<file path="src/rtl/pid_sequencer.sv">
// ---------------------------------------------------------------------------
// pid_sequencer
//
// Purpose:
//   Runs the sampling loop of a temperature controller. A free-running
//   period timer issues ticks. On each tick the sequencer requests one
//   sample from the sensor interface. It then range-checks the sample and
//   pulses the PID datapath with the accepted value. One cycle later it
//   latches the PID result as the actuator command. A sensor that stays
//   silent, or that keeps reporting out-of-window values, drives the
//   actuator to a safe command. The sequencer then holds in FAULT until
//   run is dropped.
//
// Ports:
//   clk           in   1   system clock (the only clock)
//   rst_n         in   1   synchronous, active-low reset
//   run           in   1   level, 1 = sequencing active
//   period        in   16  sample period in clk cycles (values < 8 act as 8)
//   sensor_req    out  1   sample request, high in every REQ cycle
//   sensor_valid  in   1   sensor_data valid this cycle
//   sensor_data   in   16  signed Q8.8 temperature
//   pid_enable    out  1   single-cycle enable pulse to the PID datapath
//   pid_feedback  out  16  registered signed Q8.8 feedback to the PID
//   pid_out       in   16  signed Q8.8 PID result
//   cmd_out       out  16  registered signed Q8.8 actuator command
//   cmd_valid     out  1   one-cycle pulse when cmd_out updates
//   sensor_fault  out  1   sticky fault flag (cleared by run=0)
//   overrun       out  1   sticky: a tick arrived while a sample was busy
//   sample_cnt    out  16  captured-sample counter (PID_SEQ_STATS_EN only)
//
// Configuration:
//   Define PID_SEQ_STATS_EN to add the sample_cnt output and its counter.
//   Without the macro the port and its logic are absent. All other
//   behaviour is identical in both builds.
// ---------------------------------------------------------------------------
module pid_sequencer #(
  parameter int          TIMEOUT   = 255,      // max REQ cycles without a transfer
  parameter logic [15:0] SAFE_CMD  = 16'h0000, // command driven on fault
  parameter int          BAD_LIMIT = 3,        // consecutive bad samples to fault
  parameter logic [15:0] TEMP_MIN  = 16'hEC00, // -20.0, inclusive
  parameter logic [15:0] TEMP_MAX  = 16'h3200  // +50.0, inclusive
) (
  input  logic        clk,
  input  logic        rst_n,
  input  logic        run,
  input  logic [15:0] period,
  output logic        sensor_req,
  input  logic        sensor_valid,
  input  logic [15:0] sensor_data,
  output logic        pid_enable,
  output logic [15:0] pid_feedback,
  input  logic [15:0] pid_out,
  output logic [15:0] cmd_out,
  output logic        cmd_valid,
  output logic        sensor_fault,
  output logic        overrun
`ifdef PID_SEQ_STATS_EN
  ,
  output logic [15:0] sample_cnt
`endif
);

  typedef enum logic [2:0] {
    IDLE,
    WAIT_TICK,
    REQ,
    ENABLE,
    CAPTURE,
    FAULT
  } state_t;

  state_t      state;
  logic [15:0] timer;     // period down-counter
  logic [15:0] wait_cnt;  // REQ cycles already spent without a transfer
  logic [7:0]  bad_cnt;   // consecutive out-of-range samples

  // -------------------------------------------------------------------------
  // Decode of the current cycle
  // -------------------------------------------------------------------------
  logic [15:0] reload;
  logic        tick;
  logic        busy;
  logic        in_range;
  logic [7:0]  bad_next;
  logic        bad_hit;
  logic        wait_done;
  logic        to_fault;

  // NOTE: every signal gets a default at the top of the block so no path
  // can leave it unassigned, which would otherwise infer a latch.
  always_comb begin
    reload    = ((period < 16'd8) ? 16'd8 : period) - 16'd1;
    // The timer only produces ticks once sequencing has left IDLE. A tick
    // in FAULT is harmless because FAULT ignores it.
    tick      = (state != IDLE) && (timer == 16'd0);
    busy      = (state == REQ) || (state == ENABLE) || (state == CAPTURE);
    // Both bounds are inclusive, and the window compare is signed Q8.8.
    in_range  = ($signed(sensor_data) >= $signed(TEMP_MIN)) &&
                ($signed(sensor_data) <= $signed(TEMP_MAX));
    bad_next  = bad_cnt + 8'd1;
    bad_hit   = (bad_next >= 8'(BAD_LIMIT));
    // wait_cnt counts completed REQ cycles. When it reaches TIMEOUT-1, the
    // current cycle is the last one permitted.
    wait_done = (wait_cnt >= 16'(TIMEOUT - 1));
    // A transfer on the last permitted cycle is judged on its data, so it
    // wins over the timeout.
    to_fault  = (state == REQ) &&
                (sensor_valid ? (!in_range && bad_hit) : wait_done);
  end

  // -------------------------------------------------------------------------
  // Period timer: reloads on zero and runs only while run=1.
  // -------------------------------------------------------------------------
  // NOTE: sequential state uses non-blocking assignments only. All
  // registers then update together at the edge, whatever the order of the
  // statements.
  always_ff @(posedge clk) begin
    if (!rst_n) begin
      timer <= 16'd0;
    end else if (!run) begin
      timer <= 16'd0;
    end else if (state == IDLE || tick) begin
      timer <= reload;
    end else begin
      timer <= timer - 16'd1;
    end
  end

  // -------------------------------------------------------------------------
  // Sequencer FSM with registered outputs.
  // Each strobe is written for the cycle the FSM enters:
  //   sensor_req  is high throughout REQ,
  //   pid_enable  is high in ENABLE,
  //   cmd_valid   is high in CAPTURE and in the first FAULT cycle.
  // -------------------------------------------------------------------------
  always_ff @(posedge clk) begin
    if (!rst_n) begin
      state        <= IDLE;
      wait_cnt     <= 16'd0;
      bad_cnt      <= 8'd0;
      sensor_req   <= 1'b0;
      pid_enable   <= 1'b0;
      pid_feedback <= 16'd0;
      cmd_out      <= SAFE_CMD;
      cmd_valid    <= 1'b0;
      sensor_fault <= 1'b0;
      overrun      <= 1'b0;
    end else begin
      // Strobes default low; the case below raises them where needed.
      sensor_req <= 1'b0;
      pid_enable <= 1'b0;
      cmd_valid  <= 1'b0;

      if (!run) begin
        // Abort from any state. cmd_out and pid_feedback keep their values.
        state        <= IDLE;
        wait_cnt     <= 16'd0;
        bad_cnt      <= 8'd0;
        sensor_fault <= 1'b0;
        overrun      <= 1'b0;
      end else begin
        // A tick during a sample in flight is dropped, not queued.
        if (tick && busy) begin
          overrun <= 1'b1;
        end

        unique case (state)
          IDLE: begin
            state <= WAIT_TICK;
          end

          WAIT_TICK: begin
            if (tick) begin
              state      <= REQ;
              sensor_req <= 1'b1;
              wait_cnt   <= 16'd0;
            end
          end

          REQ: begin
            if (to_fault) begin
              state        <= FAULT;
              sensor_fault <= 1'b1;
              cmd_out      <= SAFE_CMD;
              cmd_valid    <= 1'b1;
              if (sensor_valid) begin
                bad_cnt <= bad_next;
              end
            end else if (sensor_valid && in_range) begin
              state        <= ENABLE;
              pid_feedback <= sensor_data;
              pid_enable   <= 1'b1;
              bad_cnt      <= 8'd0;
            end else if (sensor_valid) begin
              // Out-of-window sample, still below the limit: skip this
              // period and keep the previous feedback.
              state   <= WAIT_TICK;
              bad_cnt <= bad_next;
            end else begin
              sensor_req <= 1'b1;
              wait_cnt   <= wait_cnt + 16'd1;
            end
          end

          ENABLE: begin
            // The PID sees pid_enable during this cycle. Its result is
            // latched here, so cmd_valid follows the transfer by 2 cycles.
            state     <= CAPTURE;
            cmd_out   <= pid_out;
            cmd_valid <= 1'b1;
          end

          CAPTURE: begin
            state <= WAIT_TICK;
          end

          FAULT: begin
            // Held until run drops.
            state <= FAULT;
          end

          default: begin
            state <= IDLE;
          end
        endcase
      end
    end
  end

`ifdef PID_SEQ_STATS_EN
  // -------------------------------------------------------------------------
  // Optional statistics: counts capture pulses and wraps at 16 bits. A
  // fault pulse is not counted.
  // -------------------------------------------------------------------------
  always_ff @(posedge clk) begin
    if (!rst_n || !run) begin
      sample_cnt <= 16'd0;
    end else if (state == CAPTURE && cmd_valid) begin
      sample_cnt <= sample_cnt + 16'd1;
    end
  end
`endif

endmodule

</file>
<file path="config.mk">
export PLATFORM = ihp-sg13g2
export DESIGN_NAME = pid_sequencer
export DESIGN_NICKNAME = d
export VERILOG_FILES = /design/src/rtl/pid_sequencer.sv
export SDC_FILE = /design/constraint.sdc
export NUM_CORES = 1
export LEC_CHECK = 0
export BUFFER_PORTS_ARGS = -buffer_cell sg13g2_buf_4
export CORE_ASPECT_RATIO = 0.5
export CORE_MARGIN = 35
export CORE_UTILIZATION = 55
export CTS_CLUSTER_DIAMETER = 150
export DETAILED_ROUTE_END_ITERATION = 8
export PLACE_DENSITY = 0.8
export SYNTH_ARGS = -nofsm -noshare
export SYNTH_HDL_FRONTEND = slang
export SYNTH_SLANG_ARGS = --single-unit
</file>
<file path="constraint.sdc">
create_clock -name clk -period 1.5 [get_ports clk]
set_input_delay 0.15 -clock clk [delete_from_list [all_inputs] [get_ports clk]]
set_output_delay 0.15 -clock clk [all_outputs]
set_load 0.05 [all_outputs]
</file>
<file path="ihp-sg13g2_excerpts/config.mk">
# Excerpt of ihp-sg13g2/config.mk
# The design's config.mk overrides what is set with ?=.
export DONT_USE_CELLS += \
sg13g2_lgcp_1 \
sg13g2_sighold \
sg13g2_slgcp_1 \
sg13g2_dfrbp_2
export IO_PLACER_V ?= Metal2
export IO_PLACER_H ?= Metal3
export CORE_MARGIN ?= 17.5
export PLACE_DENSITY ?= 0.65
export MIN_ROUTING_LAYER    ?= Metal2
export MAX_ROUTING_LAYER    ?= Metal5
</file>
<file path="ihp-sg13g2_excerpts/tech.lef">
# Excerpt of ihp-sg13g2/lef/sg13g2_tech.lef
LAYER Metal1
  TYPE ROUTING ;
  DIRECTION HORIZONTAL ;
  PITCH 0.42 ;
  WIDTH 0.16 ;
END Metal1
LAYER Metal2
  TYPE ROUTING ;
  DIRECTION VERTICAL ;
  PITCH 0.48 ;
  WIDTH 0.20 ;
END Metal2
LAYER Metal3
  TYPE ROUTING ;
  DIRECTION HORIZONTAL ;
  PITCH 0.42 ;
  WIDTH 0.20 ;
END Metal3
LAYER Metal4
  TYPE ROUTING ;
  DIRECTION VERTICAL ;
  PITCH 0.48 ;
  WIDTH 0.20 ;
END Metal4
LAYER Metal5
  TYPE ROUTING ;
  DIRECTION HORIZONTAL ;
  PITCH 0.42 ;
  WIDTH 0.20 ;
END Metal5
# Excerpt of ihp-sg13g2/lef/sg13g2_stdcell.lef
SITE CoreSite
  CLASS CORE ;
  SIZE 0.48 BY 3.78 ;
END CoreSite
</file>
<file path="ihp-sg13g2_excerpts/setRC.tcl">
# Excerpt of ihp-sg13g2/setRC.tcl
# kohm/um and pF/um, for estimates until the routed wires are extracted.
set_layer_rc -layer Metal2 -resistance 2.53519E-03 -capacitance 1.69121E-04
set_layer_rc -layer Metal3 -resistance 1.54329E-03 -capacitance 1.82832E-04
set_layer_rc -layer Metal4 -resistance 6.31424E-04 -capacitance 1.66454E-04
set_layer_rc -layer Metal5 -resistance 6.84051E-04 -capacitance 8.57431E-05
set_wire_rc -signal -resistance 2.07259E-03 -capacitance 1.73072E-04
set_wire_rc -clock -resistance 2.48603E-03 -capacitance 1.44812E-04
</file>
<file path="ihp-sg13g2_excerpts/cells.lib">
/* Excerpt of the cell library that the flow read, with its values unchanged. Cells: for some kinds
   of gate, the type with the most total area after synthesis of run 1. It also covers part of the
   worst setup path after synthesis of run 1. Delay tables are given for some arcs of that path.
   Other cells, attributes and tables are omitted. */
/* ihp-sg13g2/lib/sg13g2_stdcell_typ_1p20V_25C.lib */
library (sg13g2_stdcell_typ_1p20V_25C) {
  delay_model : table_lookup;
  capacitive_load_unit (1,pf);
  leakage_power_unit : "1pW";
  time_unit : "1ns";
  voltage_unit : "1V";
  nom_temperature : 25;
  nom_voltage : 1.2;
  operating_conditions (sg13g2_stdcell_typ_1p20V_25C) {
    process : 1;
    temperature : 25;
    voltage : 1.2;
  }
  lu_table_template (TIMING_DELAY_7x7ds1) {
    variable_1 : input_net_transition;
    variable_2 : total_output_net_capacitance;
  }
  cell (sg13g2_buf_8) {
    area : 23.5872;
    pin (X) {
      direction : "output";
      function : "A";
      timing () {
        related_pin : "A";
        timing_sense : positive_unate;
        timing_type : combinational;
        cell_rise (TIMING_DELAY_7x7ds1) {
          index_1 ("0.0186, 0.0966, 0.174, 0.3294, 0.6408, 1.263, 2.5074");
          index_2 ("0.001, 0.1872, 0.312, 0.5184, 0.864, 1.44, 2.4");
          values ( \
            "0.0558704, 0.128711, 0.172578, 0.244419, 0.365035, 0.565099, 0.898737", \
            "0.0936785, 0.167695, 0.211413, 0.283443, 0.403843, 0.604508, 0.938082", \
            "0.118276, 0.194256, 0.23788, 0.309986, 0.430223, 0.630608, 0.964049", \
            "0.153844, 0.234287, 0.277558, 0.348997, 0.468887, 0.668695, 1.00243", \
            "0.202884, 0.292883, 0.335451, 0.406911, 0.526009, 0.725633, 1.05896", \
            "0.269509, 0.377137, 0.419155, 0.489546, 0.608051, 0.806617, 1.13888", \
            "0.359444, 0.487487, 0.536873, 0.606497, 0.725066, 0.923544, 1.25452" \
          );
        }
      }
    }
    pin (A) {
      direction : "input";
      capacitance : 0.00856578;
    }
  }
  cell (sg13g2_dfrbpq_1) {
    area : 48.9888;
    cell_leakage_power : 510.516;
    pin (Q) {
      direction : "output";
      function : "IQ";
      timing () {
        related_pin : "CLK";
        timing_sense : non_unate;
        timing_type : rising_edge;
        cell_fall (TIMING_DELAY_7x7ds1) {
          index_1 ("0.0186, 0.0966, 0.174, 0.3294, 0.6408, 1.263, 2.5074");
          index_2 ("0.001, 0.0234, 0.039, 0.0648, 0.108, 0.18, 0.3");
          values ( \
            "0.154285, 0.209118, 0.243731, 0.300859, 0.396453, 0.555453, 0.820278", \
            "0.191894, 0.246853, 0.281603, 0.338701, 0.434144, 0.593605, 0.857955", \
            "0.217177, 0.272107, 0.306819, 0.363899, 0.459339, 0.618299, 0.883161", \
            "0.253708, 0.308658, 0.343414, 0.400468, 0.495945, 0.654813, 0.919667", \
            "0.304544, 0.359502, 0.394272, 0.451322, 0.546755, 0.705678, 0.97054", \
            "0.373717, 0.428682, 0.463415, 0.520528, 0.615938, 0.774976, 1.03977", \
            "0.460282, 0.51517, 0.549932, 0.607023, 0.702482, 0.861511, 1.12629" \
          );
        }
      }
    }
    pin (CLK) {
      direction : "input";
      capacitance : 0.00276968;
    }
    pin (D) {
      direction : "input";
      capacitance : 0.00141962;
    }
    pin (RESET_B) {
      direction : "input";
      capacitance : 0.00508666;
    }
    ff (IQ,IQN) {
      clear : "RESET_B'";
      clocked_on : "CLK";
      next_state : "D";
    }
  }
  cell (sg13g2_mux2_1) {
    area : 18.144;
    cell_leakage_power : 246.339;
    pin (X) {
      direction : "output";
      function : "(!S*A0)+(S*A1)";
    }
    pin (A0) {
      direction : "input";
      capacitance : 0.00278055;
    }
    pin (A1) {
      direction : "input";
      capacitance : 0.00288461;
    }
    pin (S) {
      direction : "input";
      capacitance : 0.00505031;
    }
  }
  cell (sg13g2_nor4_2) {
    area : 21.7728;
    pin (Y) {
      direction : "output";
      function : "!(A+B+C+D)";
      timing () {
        related_pin : "C";
        timing_sense : negative_unate;
        timing_type : combinational;
        cell_rise (TIMING_DELAY_7x7ds1) {
          index_1 ("0.0186, 0.0966, 0.174, 0.3294, 0.6408, 1.263, 2.5074");
          index_2 ("0.001, 0.0468, 0.078, 0.1296, 0.216, 0.36, 0.6");
          values ( \
            "0.0914896, 0.366506, 0.550948, 0.855455, 1.36546, 2.2153, 3.6316", \
            "0.115165, 0.392629, 0.577629, 0.883228, 1.39341, 2.24354, 3.6603", \
            "0.13108, 0.416917, 0.602156, 0.908036, 1.41844, 2.26848, 3.6865", \
            "0.153907, 0.466131, 0.653109, 0.959166, 1.47017, 2.32141, 3.73868", \
            "0.184139, 0.555214, 0.753106, 1.06475, 1.57717, 2.42881, 3.84633", \
            "0.230443, 0.693614, 0.92144, 1.25852, 1.78741, 2.64101, 4.05772", \
            "0.308915, 0.898428, 1.17894, 1.57503, 2.16212, 3.05847, 4.48963" \
          );
        }
      }
    }
    pin (A) {
      direction : "input";
      capacitance : 0.00575888;
    }
    pin (B) {
      direction : "input";
      capacitance : 0.00571716;
    }
    pin (C) {
      direction : "input";
      capacitance : 0.00567206;
    }
    pin (D) {
      direction : "input";
      capacitance : 0.00553397;
    }
  }
  cell (sg13g2_o21ai_1) {
    area : 9.072;
    cell_leakage_power : 126.64;
    pin (Y) {
      direction : "output";
      function : "!((A1+A2)*B1)";
    }
    pin (A1) {
      direction : "input";
      capacitance : 0.00337155;
    }
    pin (A2) {
      direction : "input";
      capacitance : 0.0033406;
    }
    pin (B1) {
      direction : "input";
      capacitance : 0.00320963;
    }
  }
}
</file>
Use of the excerpt's cells after synthesis of run 1
{"cell_type": "dfrbpq_1", "count": 80, "area_um2": 3919.1}
{"cell_type": "mux2_1", "count": 25, "area_um2": 453.6}
{"cell_type": "o21ai_1", "count": 34, "area_um2": 308.4}
{"cell_type": "buf_8", "count": 5, "area_um2": 117.9}
{"cell_type": "nor4_2", "count": 2, "area_um2": 43.5}
{"cell_type": "types not in the excerpt (30)", "count": 338, "area_um2": 3227.1}
{"cell_type": "all cells", "count": 484, "area_um2": 8069.7}

Cell delays on the worst setup path before layout of run 1
OpenSTA, ideal clock, no wires.
{"block": "synth_path_start", "path_kind": "reg2reg", "launch_clk_at_ns": 0.0000}
{"cell_type": "dfrbpq_1", "arc": "CLK->Q", "edges": "rise->fall", "in_slew_ns": 0.0000, "fanout": 1, "load_pF": 0.0084, "arc_delay_ns": 0.1635, "out_arrival_ns": 0.1635}
{"cell_type": "buf_8", "arc": "A->X", "edges": "fall->fall", "in_slew_ns": 0.0358, "fanout": 6, "load_pF": 0.0223, "arc_delay_ns": 0.0788, "out_arrival_ns": 0.2422}
{"cell_type": "nor4_2", "arc": "C->Y", "edges": "fall->rise", "in_slew_ns": 0.0245, "fanout": 6, "load_pF": 0.0211, "arc_delay_ns": 0.2138, "out_arrival_ns": 0.4560}
{"cell_type": "and2_1", "arc": "A->X", "edges": "rise->rise", "in_slew_ns": 0.2367, "fanout": 1, "load_pF": 0.0087, "arc_delay_ns": 0.1564, "out_arrival_ns": 0.6124}
{"cell_type": "buf_8", "arc": "A->X", "edges": "rise->rise", "in_slew_ns": 0.0548, "fanout": 6, "load_pF": 0.0196, "arc_delay_ns": 0.0808, "out_arrival_ns": 0.6932}
{"cell_type": "nor2_1", "arc": "B->Y", "edges": "rise->fall", "in_slew_ns": 0.0250, "fanout": 2, "load_pF": 0.0082, "arc_delay_ns": 0.0411, "out_arrival_ns": 0.7343}
{"cell_type": "nor3_2", "arc": "B->Y", "edges": "fall->rise", "in_slew_ns": 0.0738, "fanout": 1, "load_pF": 0.0087, "arc_delay_ns": 0.1171, "out_arrival_ns": 0.8514}
{"cell_type": "buf_8", "arc": "A->X", "edges": "rise->rise", "in_slew_ns": 0.0998, "fanout": 10, "load_pF": 0.0321, "arc_delay_ns": 0.1071, "out_arrival_ns": 0.9584}
{"cell_type": "and4_1", "arc": "A->X", "edges": "rise->rise", "in_slew_ns": 0.0329, "fanout": 2, "load_pF": 0.0082, "arc_delay_ns": 0.1460, "out_arrival_ns": 1.1044}
{"cell_type": "mux2_1", "arc": "S->X", "edges": "rise->fall", "in_slew_ns": 0.0602, "fanout": 1, "load_pF": 0.0014, "arc_delay_ns": 0.1577, "out_arrival_ns": 1.2621}
{"block": "synth_capture", "t_arrival_ns": 1.2621, "t_required_ns": 1.3782, "slack_ns": 0.1161}

==> results of run 1 <==
## worst min-delay path by stage
stage / from / endpoint / cells past startpoint
after global placement: wait_cnt[11] / wait_cnt[11] / 1
after global routing: pid_out[11] / cmd_out[11] / 3
after CTS: pid_out[9] / cmd_out[9] / 3
after floorplan: wait_cnt[14] / wait_cnt[14] / 1
final: pid_out[11] / cmd_out[11] / 3
after detailed placement: wait_cnt[10] / wait_cnt[10] / 1
## layer usage
| layer | up-vias | wire [um] | global-route usage (%) |
|---|---|---|---|
| Metal3 | 115 | 8290 | 10.7 |
| Metal5 | - | 0 | 0 |
| Metal1 | 2104 | - | - |
| Metal2 | 1804 | 9310 | 15.1 |
| Metal4 | 0 | 611 | 0.0461 |
## cell families after synthesis
group	after synthesis	share of synthesized area, %
buffers and inverters	42	4.79
and+or+nand+nor	227	26.4
AOI/OAI and AO/OA	91	11.3
DFF	80	48.6
muxes	25	5.62
xor gates and xnor gates	18	3.24
other	1	0.0899
## report_power, final
| part | internal (uW) | switching, uW | total (uW) |
|---|---|---|---|
| logic | 189 | 241 | 430 |
| clock network | 1590 | 665 | 2260 |
| registers | 2930 | 21.6 | 2950 |
## worst min-delay path: cells and delay by family
kind / cells / cell delay [ns]
AOI/OAI and AO/OA: 2 / 0.11
buffers and inverters: 1 / 0.06
## cell usage after synthesis
| master | n | area, um2 |
|---|---|---|
| buf_4 | 2 | 29.0 |
| nor2_1 | 34 | 247 |
| nor4_1 | 7 | 76.2 |
| a22oi_1 | 19 | 206 |
| nand2b_1 | 10 | 90.7 |
| inv_1 | 13 | 70.8 |
| buf_8 | 5 | 118 |
| nand2_1 | 28 | 203 |
| a221oi_1 | 4 | 58.1 |
| nor2_2 | 1 | 10.9 |
| buf_1 | 17 | 123 |
| nand3b_1 | 2 | 25.4 |
| mux2_1 | 25 | 454 |
| xor2_1 | 7 | 102 |
| a21o_1 | 5 | 63.5 |
| nor2b_1 | 23 | 209 |
| or3_1 | 7 | 88.9 |
| tiehi | 1 | 7.26 |
| a21oi_2 | 2 | 29.0 |
| o21ai_1 | 34 | 308 |
| xnor2_1 | 11 | 160 |
| nand4_1 | 6 | 65.3 |
| or2_1 | 2 | 18.1 |
| nand2_2 | 2 | 21.8 |
| nand3_1 | 32 | 290 |
| and4_1 | 7 | 102 |
| buf_2 | 5 | 45.4 |
| and2_1 | 30 | 272 |
| and3_1 | 8 | 102 |
| dfrbpq_1 | 80 | 3920 |
| or4_1 | 3 | 43.5 |
| nor3_1 | 21 | 191 |
| a21oi_1 | 27 | 245 |
| nor4_2 | 2 | 43.5 |
| nor3_2 | 2 | 32.7 |
## flip-flops by register name (all words and copies together), names as in the netlist
name	count
bad_cnt	8
cmd_out	16
cmd_valid	1
overrun	1
pid_enable	1
pid_feedback	16
sensor_fault	1
sensor_req	1
state	3
timer	16
wait_cnt	16
## metrics by stage
| stage | total power, uW | util [%] | setup TNS, ns |
|---|---|---|---|
| 5_1_grt | 5780 | 79.4 | -0.0181 |
| 3_5_place_dp | 3380 | 73.3 | 0 |
| 2_1_floorplan | 3230 | - | 0 |
| 4_1_cts | 5640 | 78.8 | 0 |
| 6_report | 5640 | 79.4 | 0 |
| 3_3_place_gp | 3370 | 73.3 | 0 |
## what timing repair did
item | in CTS | in global routing
resized for setup | 0 | 10
setup endpoints to repair | 1 | 18
setup buffers | 1 | 4
pin swaps | 1 | 6
gates cloned | 0 | 0
## cell usage in the layout (no fill, tap or decap), types with 5 or more instances in the layout
| cell | instances |
|---|---|
| nor4_1 | 5 |
| inv_1 | 13 |
| buf_1 | 42 |
| buf_16 | 16 |
| and3_1 | 8 |
| buf_4 | 88 |
| nor2_1 | 34 |
| and4_1 | 7 |
| nor2b_1 | 23 |
| tiehi | 80 |
| a21oi_1 | 27 |
| nor3_1 | 19 |
| a22oi_1 | 19 |
| buf_2 | 8 |
| nand2b_1 | 10 |
| or3_1 | 7 |
| nand3_1 | 32 |
| nand4_1 | 6 |
| mux2_1 | 25 |
| nand2_1 | 28 |
| xnor2_1 | 11 |
| dfrbpq_1 | 79 |
| and2_1 | 30 |
| o21ai_1 | 34 |
| a21o_1 | 5 |
| xor2_1 | 7 |
## area by class of cell
cell class              count  area, um2  area share (%)
clock buffers              17        749            6.96
inverters                  13       70.8           0.657
multi-input cells         361       3790            35.2
flip-flops and latches     80       3920            36.4
tie cells                  80        581            5.39
repair buffers            138       1650            15.4
==> impl_metrics.toml, run 1 <==
[status]
status = "finished with violations"
violations = "max-fanout violations"

[floorplanning]
die_x_um = 241
core_um2 = 13600
core.rowCount = 21
taps = 0
die_height_um = 156
io_pins = 89
initial_core_util_pct = 59.5
die_area_um2 = 37600

[route]
dr_total_vias = 4023
first_iter_violations = 233
drc_errors = 0
dr.pass1.iters = 4
viasPerCell = 5.84
drt-wirelength-per-cell_um = 26.4
wl_mm = 18.2
ant_nets = 0

[clocking]
cts_buffer_depth = 2
cts_buffers = 17
worstSkewPairLatency_ns = 0.29
clk_transition_reported_paths_ns = 0.03
ctsHtreeMaxLevel = 4
cts_tree = "built"
clkSinkCount = 80
cts_root_buf = "buf_8"
cts_hold_buf = 0

[yosys]
yosys.cell_types.count = 35
ys_seq_area_share_pct = 48.6
synth.avg_cell_area_um2 = 16.7
synthCells = 484
synth_seq_cells = 80
ys.warnings.count = 1
syn_area_um2 = 8070

[placed_design]
placed_area_um2 = 9940
dp_cells = 667
gp_congestion = 0.532
portBuffers = 88
place_hpwl_mm = 14.2
pre_cts_slack_ns = 0.0126

[critical_path]
worst_path_max_delay_cell = "o21ai_1"
critPathMaxFanout = 4
worstPathArrival_ns = 1.61
crit_type = "flip-flop to flip-flop"
reg2reg_setup_slack_ns = 0.06
crit_cells = 7
critPathTopFamily = "simple AND/OR/NAND/NOR gates"
crit_required_ns = 1.67
path_cells = "nor4_2, nand3_1, o21ai_1, buf_2, mux2_1, a221oi_1, nand2b_1"
worstSetupStartpoint = "timer[15]"
cp-start-kind = "flip-flop"
cp_num_buf_inv = 1
timing.rr.end = "timer[10]"
reg2reg_depth = 7
crit_end = "timer[10]"
worstReg2RegStart = "timer[15]"
slowest_delay_ns = 0.22
worstSetupEndpointType = "flip-flop"

[timing]
post-route-min-period_ns = 1.44
drv_slew = 0
tightest_slew_ns = 0.266
drv_fanout = 1
timing.hold.ws_ns = 0.0649
setup_viol = 0
worst_slack_ns = 0.0614
relSlewSlack_pct = 89.4
fin_crit_sh_pct = 95.9
max_freq_mhz = 695
hold_viol_final = 0
clock_skew_ns = 0.00667

[global_routing]
grt_overflow = 0
grt_usage_pct = 6.34
grt_pass1_wl_mm = 27.5
first_global_vias = 4149
antenna_found_initial = 0
grt_max_degree = 17

[power_and_ir_drop]
vdd_drop_max_uv = 10800
p_per_area_nw_per_um2 = 524
leakage_uw = 0.259

[finish]
final_nets = 743
final_cell_count_no_fill = 689
area_growth_pct = 33.5
antenna_cells = 0
nFillCells = 539
design_area_um2 = 10800
drive_gt1_share_pct = 18.4

[worst_hold_path]
hold_class = "input port to flip-flop"

[run]
cap_violations = 0
(Power assumes the default switching activity.)
==> run 2: changes to the inputs <==
REMOVE_ABC_BUFFERS = 1   (was unset)
==> run 2 against run 1 <==
The run still ends with max-fanout violations unresolved. Wire length down 1.3%. Clock skew increased by 0.0064 ns. Final area about the same. Clock-buffer cell count is the same. Sequential power about the same. Cell count decreased by 0.29%. Non-clock buffer count is 2 lower. Flip-flop and latch count stayed put. Largest cell class unchanged. Highest routed layer unchanged.
==> impl_metrics.toml, run 2 (same netlist as run 1, synthesis figures left out) <==
[status]
status = "finished with violations"
violations = "max-fanout violations"

[timing]
timing.hold.ws_ns = 0.0570
tightest_slew_ns = 0.253
max_freq_mhz = 673
worst_slack_ns = 0.0142
setup_viol = 0
clock_skew_ns = 0.0130
rsz0062_at_grt = "yes"
post-route-min-period_ns = 1.49
relSlewSlack_pct = 89.9
tns_ns = 0
fin_crit_sh_pct = 99.1
hold_viol_final = 0
drv_fanout = 1
drv_slew = 0

[finish]
final_cell_mix = "buf_4, tiehi, dfrbpq_1, buf_1"
nFillCells = 559
final_cell_count_no_fill = 687
fin_util_pct = 79.4
area_growth_pct = 33.4
drive_gt1_share_pct = 18.0
final_common_cell = "buf_4"
antenna_cells = 0
final_nets = 741

[critical_path]
worst_path_max_delay_cell = "dfrbpq_1"
worstPathArrival_ns = 1.65
timing.rr.end = "timer[10]"
path_cells = "nor3_1, nand3_1, buf_1, o21ai_1, nor3_2, buf_1, a221oi_1, nand2b_1"
cp-start-kind = "flip-flop"
slowest_delay_ns = 0.20
crit_top_cell = "buf_1"
crit_type = "flip-flop to flip-flop"
critPathMaxFanout = 5
reg2reg_depth = 8
cp_num_buf_inv = 2
worstReg2RegStart = "timer[8]"
worstSetupEndpointType = "flip-flop"
critPathTopFamily = "simple AND/OR/NAND/NOR gates"
reg2reg_setup_slack_ns = 0.01
crit_required_ns = 1.66

[placed_design]
portBuffers = 88
place_hpwl_mm = 14.5
pre_cts_slack_ns = 0.00833
gp_congestion = 0.566
dp_cells = 667

[power_and_ir_drop]
seq_power_share_pct = 52.3
vdd_drop_max_uv = 13200
power.switching_uw = 933
p_per_area_nw_per_um2 = 524
p_clk_share_pct = 40.2
swShare_pct = 16.5
p_int_uw = 4710
pwr-share-comb_pct = 7.4
leakage_uw = 0.255

[floorplanning]
taps = 0
io_pins = 89
die_x_um = 241
initial_core_util_pct = 59.5
die_height_um = 156
core.rowCount = 21
core_um2 = 13600
die_area_um2 = 37600

[clocking]
worstSkewPairLatency_ns = 0.29
cts_buffer_depth = 2
ctsHtreeMaxLevel = 4
cts_buffers = 17
cts_root_buf = "buf_8"
clk_transition_reported_paths_ns = 0.03
clkSinkCount = 80
cts_hold_buf = 0
cts_tree = "built"

[route]
dr.pass1.iters = 4
drt-wirelength-per-cell_um = 26.2
wl_mm = 18.0
first_iter_violations = 212
viasPerCell = 5.81
drc_errors = 0
dr_total_vias = 3993
ant_nets = 0

[worst_hold_path]
min_from = "rst_n"
min_path_cells = 3
hold_class = "input port to flip-flop"
hold_end = "cmd_out[14]"

[global_routing]
grt_usage_pct = 6.21
grt_max_degree = 17
grt_pass1_wl_mm = 26.9
grt_overflow = 0
first_global_vias = 4080
antenna_found_initial = 0

[run]
cap_violations = 0
==> run 2: cell count changes in the layout (fill, tap and decap cells not counted) <==
cell	before	now
buf_2	8	4
buf_4	88	89
buf_8	1	2
nor3_1	19	20
nor3_2	4	3
==> run 2: timing repair <==
item	CTS	global route
endpoints found under the setup margin	1	21
resized for setup	0	6
gates cloned	0	0
pin swaps	1	6
setup buffers	0	3
==> run 2: worst min-delay path: stages <==
cell,delay (ns)
buf_4,0.07
nand3_1,0.04
o21ai_1,0.05
==> run 2: worst max-delay path by stage <==
stage	from	end	slack, ns	cells past startpoint
after global routing	timer[8]	timer[10]	-0.06	8
after CTS	timer[11]	timer[10]	0.005	8
after floorplan	state[2]	pid_feedback[0]	-0.35	5
final	timer[8]	timer[10]	0.01	8
after global placement	timer[11]	timer[10]	0.06	8
after detailed placement	timer[11]	timer[10]	0.008	8
==> run 2: per-stage QoR <==
| step | area [um2] | total power [uW] |
|---|---|---|
| 3_5_place_dp | 9950 | 3380 |
| 3_3_place_gp | 9950 | 3370 |
| 4_1_cts | 10700 | 5650 |
| 6_report | 10800 | 5640 |
| 5_1_grt | 10800 | 5770 |
| 2_1_floorplan | 8330 | 3190 |
==> run 2: cell type report <==
cell class	instances	area, um2	share of cell area, %
tie cells	80	581	5.39
repair buffers	136	1660	15.4
multi-input cells	361	3790	35.2
clock buffers	17	749	6.96
inverters	13	70.8	0.657
flip-flops and latches	80	3920	36.4
==> run 2: metal layers <==
metal | part of all wire [%] | track usage (%) | wire, um
Metal5 | 0 | 0 | 0
Metal4 | 1.9 | 0 | 342
Metal3 | 50 | 11.4 | 8970
Metal2 | 48 | 13.7 | 8670
==> run 2: power groups by stage <==
stage                     sequential, uW  combinational, uW  clock (uW)
after floorplan                     2980                210           0
after global placement              2970                396           0
after detailed placement            2980                401           0
after CTS                           2950                404        2290
after global routing                2950                457        2360
final                               2950                419        2270
==> run 3: changes to the inputs <==
ABC_AREA = 1   (was unset)
PLACE_DENSITY = 0.82   (was 0.8)
==> run 3 against run 2 <==
The flow finishes with violations (max-fanout violations, negative setup slack). Utilization increased by 9.6 points. Cell count increased by 11%. Clock power about the same. Area after synthesis decreased by 11%. Combinational power increased by 2%. Power decreased by 0.27%. Die area decreased by 7.1%. First-iteration DRC count increased by 56%. Sequential share of layout area decreased by 0.18 points. Non-clock buffer count increased by 75. Register-to-register slack got worse by 0.36 ns. Critical path depth increased by 4. Critical path type unchanged. Critical endpoint is now timer[14]. Largest cell class unchanged.
==> impl_metrics.toml, run 3 <==
[yosys]
ys.warnings.count = 1
yosys.cell_types.count = 29
synth_top_area_cell = "dfrbpq_1"
synthCells = 472
syn_area_um2 = 7170
yosysTopAreaCellShare_pct = 54.7
synth_seq_cells = 80
synthTopCellsByCount = "dfrbpq_1, inv_1, nor2_1"
yosysMostFrequentCell = "dfrbpq_1"
synth_area_leaders = "dfrbpq_1, inv_1, o21ai_1"
ys.flop_type = "dfrbpq_1"
ys_seq_area_share_pct = 54.7
synth.avg_cell_area_um2 = 15.2

[route]
drt-wirelength-per-cell_um = 25.2
viasPerCell = 5.40
ant_nets = 0
wl_mm = 19.3
dr.pass1.iters = 4
first_iter_violations = 331
drc_errors = 0
dr_total_vias = 4137

[timing]
setup_viol = 30
worst_slack_ns = -0.343
drv_fanout = 1
drv_slew = 0
clock_skew_ns = 0.00618
timing.hold.ws_ns = 0.0289
hold_viol_final = 0
post-route-min-period_ns = 1.84
fin_crit_sh_pct = 123
tightest_slew_ns = 0.287
relSlewSlack_pct = 88.6
max_freq_mhz = 543
rsz0062_at_grt = "yes"

[clocking]
cts_root_buf = "buf_8"
cts_buffer_depth = 2
clk_transition_reported_paths_ns = 0.03
clkSinkCount = 80
cts_buffers = 17
cts_tree = "built"
ctsHtreeMaxLevel = 4
cts_hold_buf = 0
worstSkewPairLatency_ns = 0.29

[placed_design]
dp_cells = 733
place_hpwl_mm = 13.1
pre_cts_slack_ns = -0.321
portBuffers = 88
gp_congestion = 0.534
placed_area_um2 = 9710

[power_and_ir_drop]
p_int_uw = 4710
p_per_area_nw_per_um2 = 519
pwr-share-comb_pct = 7.6
seq_power_share_pct = 52.4
leakage_uw = 0.188
power.switching_uw = 911
p_clk_share_pct = 40.0
vdd_drop_max_uv = 18400
swShare_pct = 16.2

[floorplanning]
die_height_um = 151
core_um2 = 12200
initial_core_util_pct = 58.8
taps = 0
die_x_um = 231
die_area_um2 = 34900
core.rowCount = 20
io_pins = 89

[finish]
antenna_cells = 0
multiInputGateArea_um2 = 2860
drive_gt1_share_pct = 27.2
nFillCells = 366
area_growth_pct = 51.3
final_cell_mix = "buf_1, buf_4, tiehi, dfrbpq_1, inv_1"
final_nets = 820
seq_area_um2 = 3930
design_area_um2 = 10800
final_common_cell = "buf_1"
final_cell_count_no_fill = 766

[critical_path]
critPathMaxFanout = 4
crit_type = "flip-flop to flip-flop"
worstPathArrival_ns = 2.00
reg2reg_setup_slack_ns = -0.34
cp-start-kind = "flip-flop"
crit_required_ns = 1.66
worstSetupEndpointType = "flip-flop"
reg2reg_depth = 12

[worst_hold_path]
hold_class = "input port to flip-flop"
min_path_cells = 3

[global_routing]
grt_overflow = 0
antenna_found_initial = 0
first_global_vias = 4037
grt_usage_pct = 6.91
grt_pass1_wl_mm = 28.0
grt_max_degree = 17

[status]
status = "finished with violations"
violations = "max-fanout violations, negative setup slack"

[run]
cap_violations = 0
==> run 3: layout make-up <==
cell class                      instances  share of cell area [%]
Clock buffer                           17                    6.91
Inverter                               79                    4.33
Multi-Input combinational cell        299                    26.3
Sequential cell                        80                    36.2
Tie cell                               80                    5.35
Timing Repair Buffer                  211                    20.8
==> run 3: final timing paths <==
check                from            to
max              timer[3]     timer[14]
min reg2reg  wait_cnt[13]  wait_cnt[13]
max reg2reg      timer[3]     timer[14]
min            pid_out[4]    cmd_out[4]
==> run 3: metal layers <==
metal,vias up,global-route usage (%),routed length [um]
Metal1,2099,-,-
Metal2,1869,19.4,11100
Metal3,169,9.42,7060
Metal5,-,0,0
Metal4,0,0.126,1130
==> run 3: what timing repair did <==
action                                  4_1_cts  5_1_grt
pin swaps                                    17       19
endpoints found under the setup margin       28       59
cloned                                        0        0
setup buffers                                25        8
resized for setup                            33       44
==> run 3: cell families (layout without fill, tap and decap cells) <==
| kind of cell | Yosys count | in the layout | share of synthesized area, % |
|---|---|---|---|
| compound gates | 95 | 95 | 12.3 |
| xor+xnor | 7 | 7 | 1.42 |
| buf+inv | 92 | 307 | 7.92 |
| flops | 80 | 80 | 54.7 |
| other cells | 1 | 80 | 0.101 |
| simple gates | 197 | 197 | 23.6 |
==> run 3: power by group through the flow <==
stage	clock network [uW]	logic [uW]	registers [uW]
after CTS	2270	409	2940
after detailed placement	0	377	2970
final	2250	429	2950
after global placement	0	365	2970
after floorplan	0	182	2970
after global routing	2340	471	2950
==> run 3: through the flow <==
step                utilization [%]  TNS [ns]  total power [uW]
floorplan                         -     -8.65              3150
global route                   89.0    -10.14              5760
CTS                            88.3     -3.62              5620
global placement               79.7     -2.84              3330
finish                         89.0     -6.50              5630
detailed placement             79.7     -4.78              3340
==> run 3: worst max-delay path, cell delays in order (launching register included) <==
cell and delay [ns]:
dfrbpq_1 0.19, nor2_2 0.07, nand2_2 0.06, nor2_2 0.09, a21oi_2 0.10, buf_2 0.11
o21ai_1 0.14, nand4_1 0.20, nor3_2 0.12, nand4_1 0.17, nor3_2 0.16, nand4_1 0.20
a21oi_1 0.12
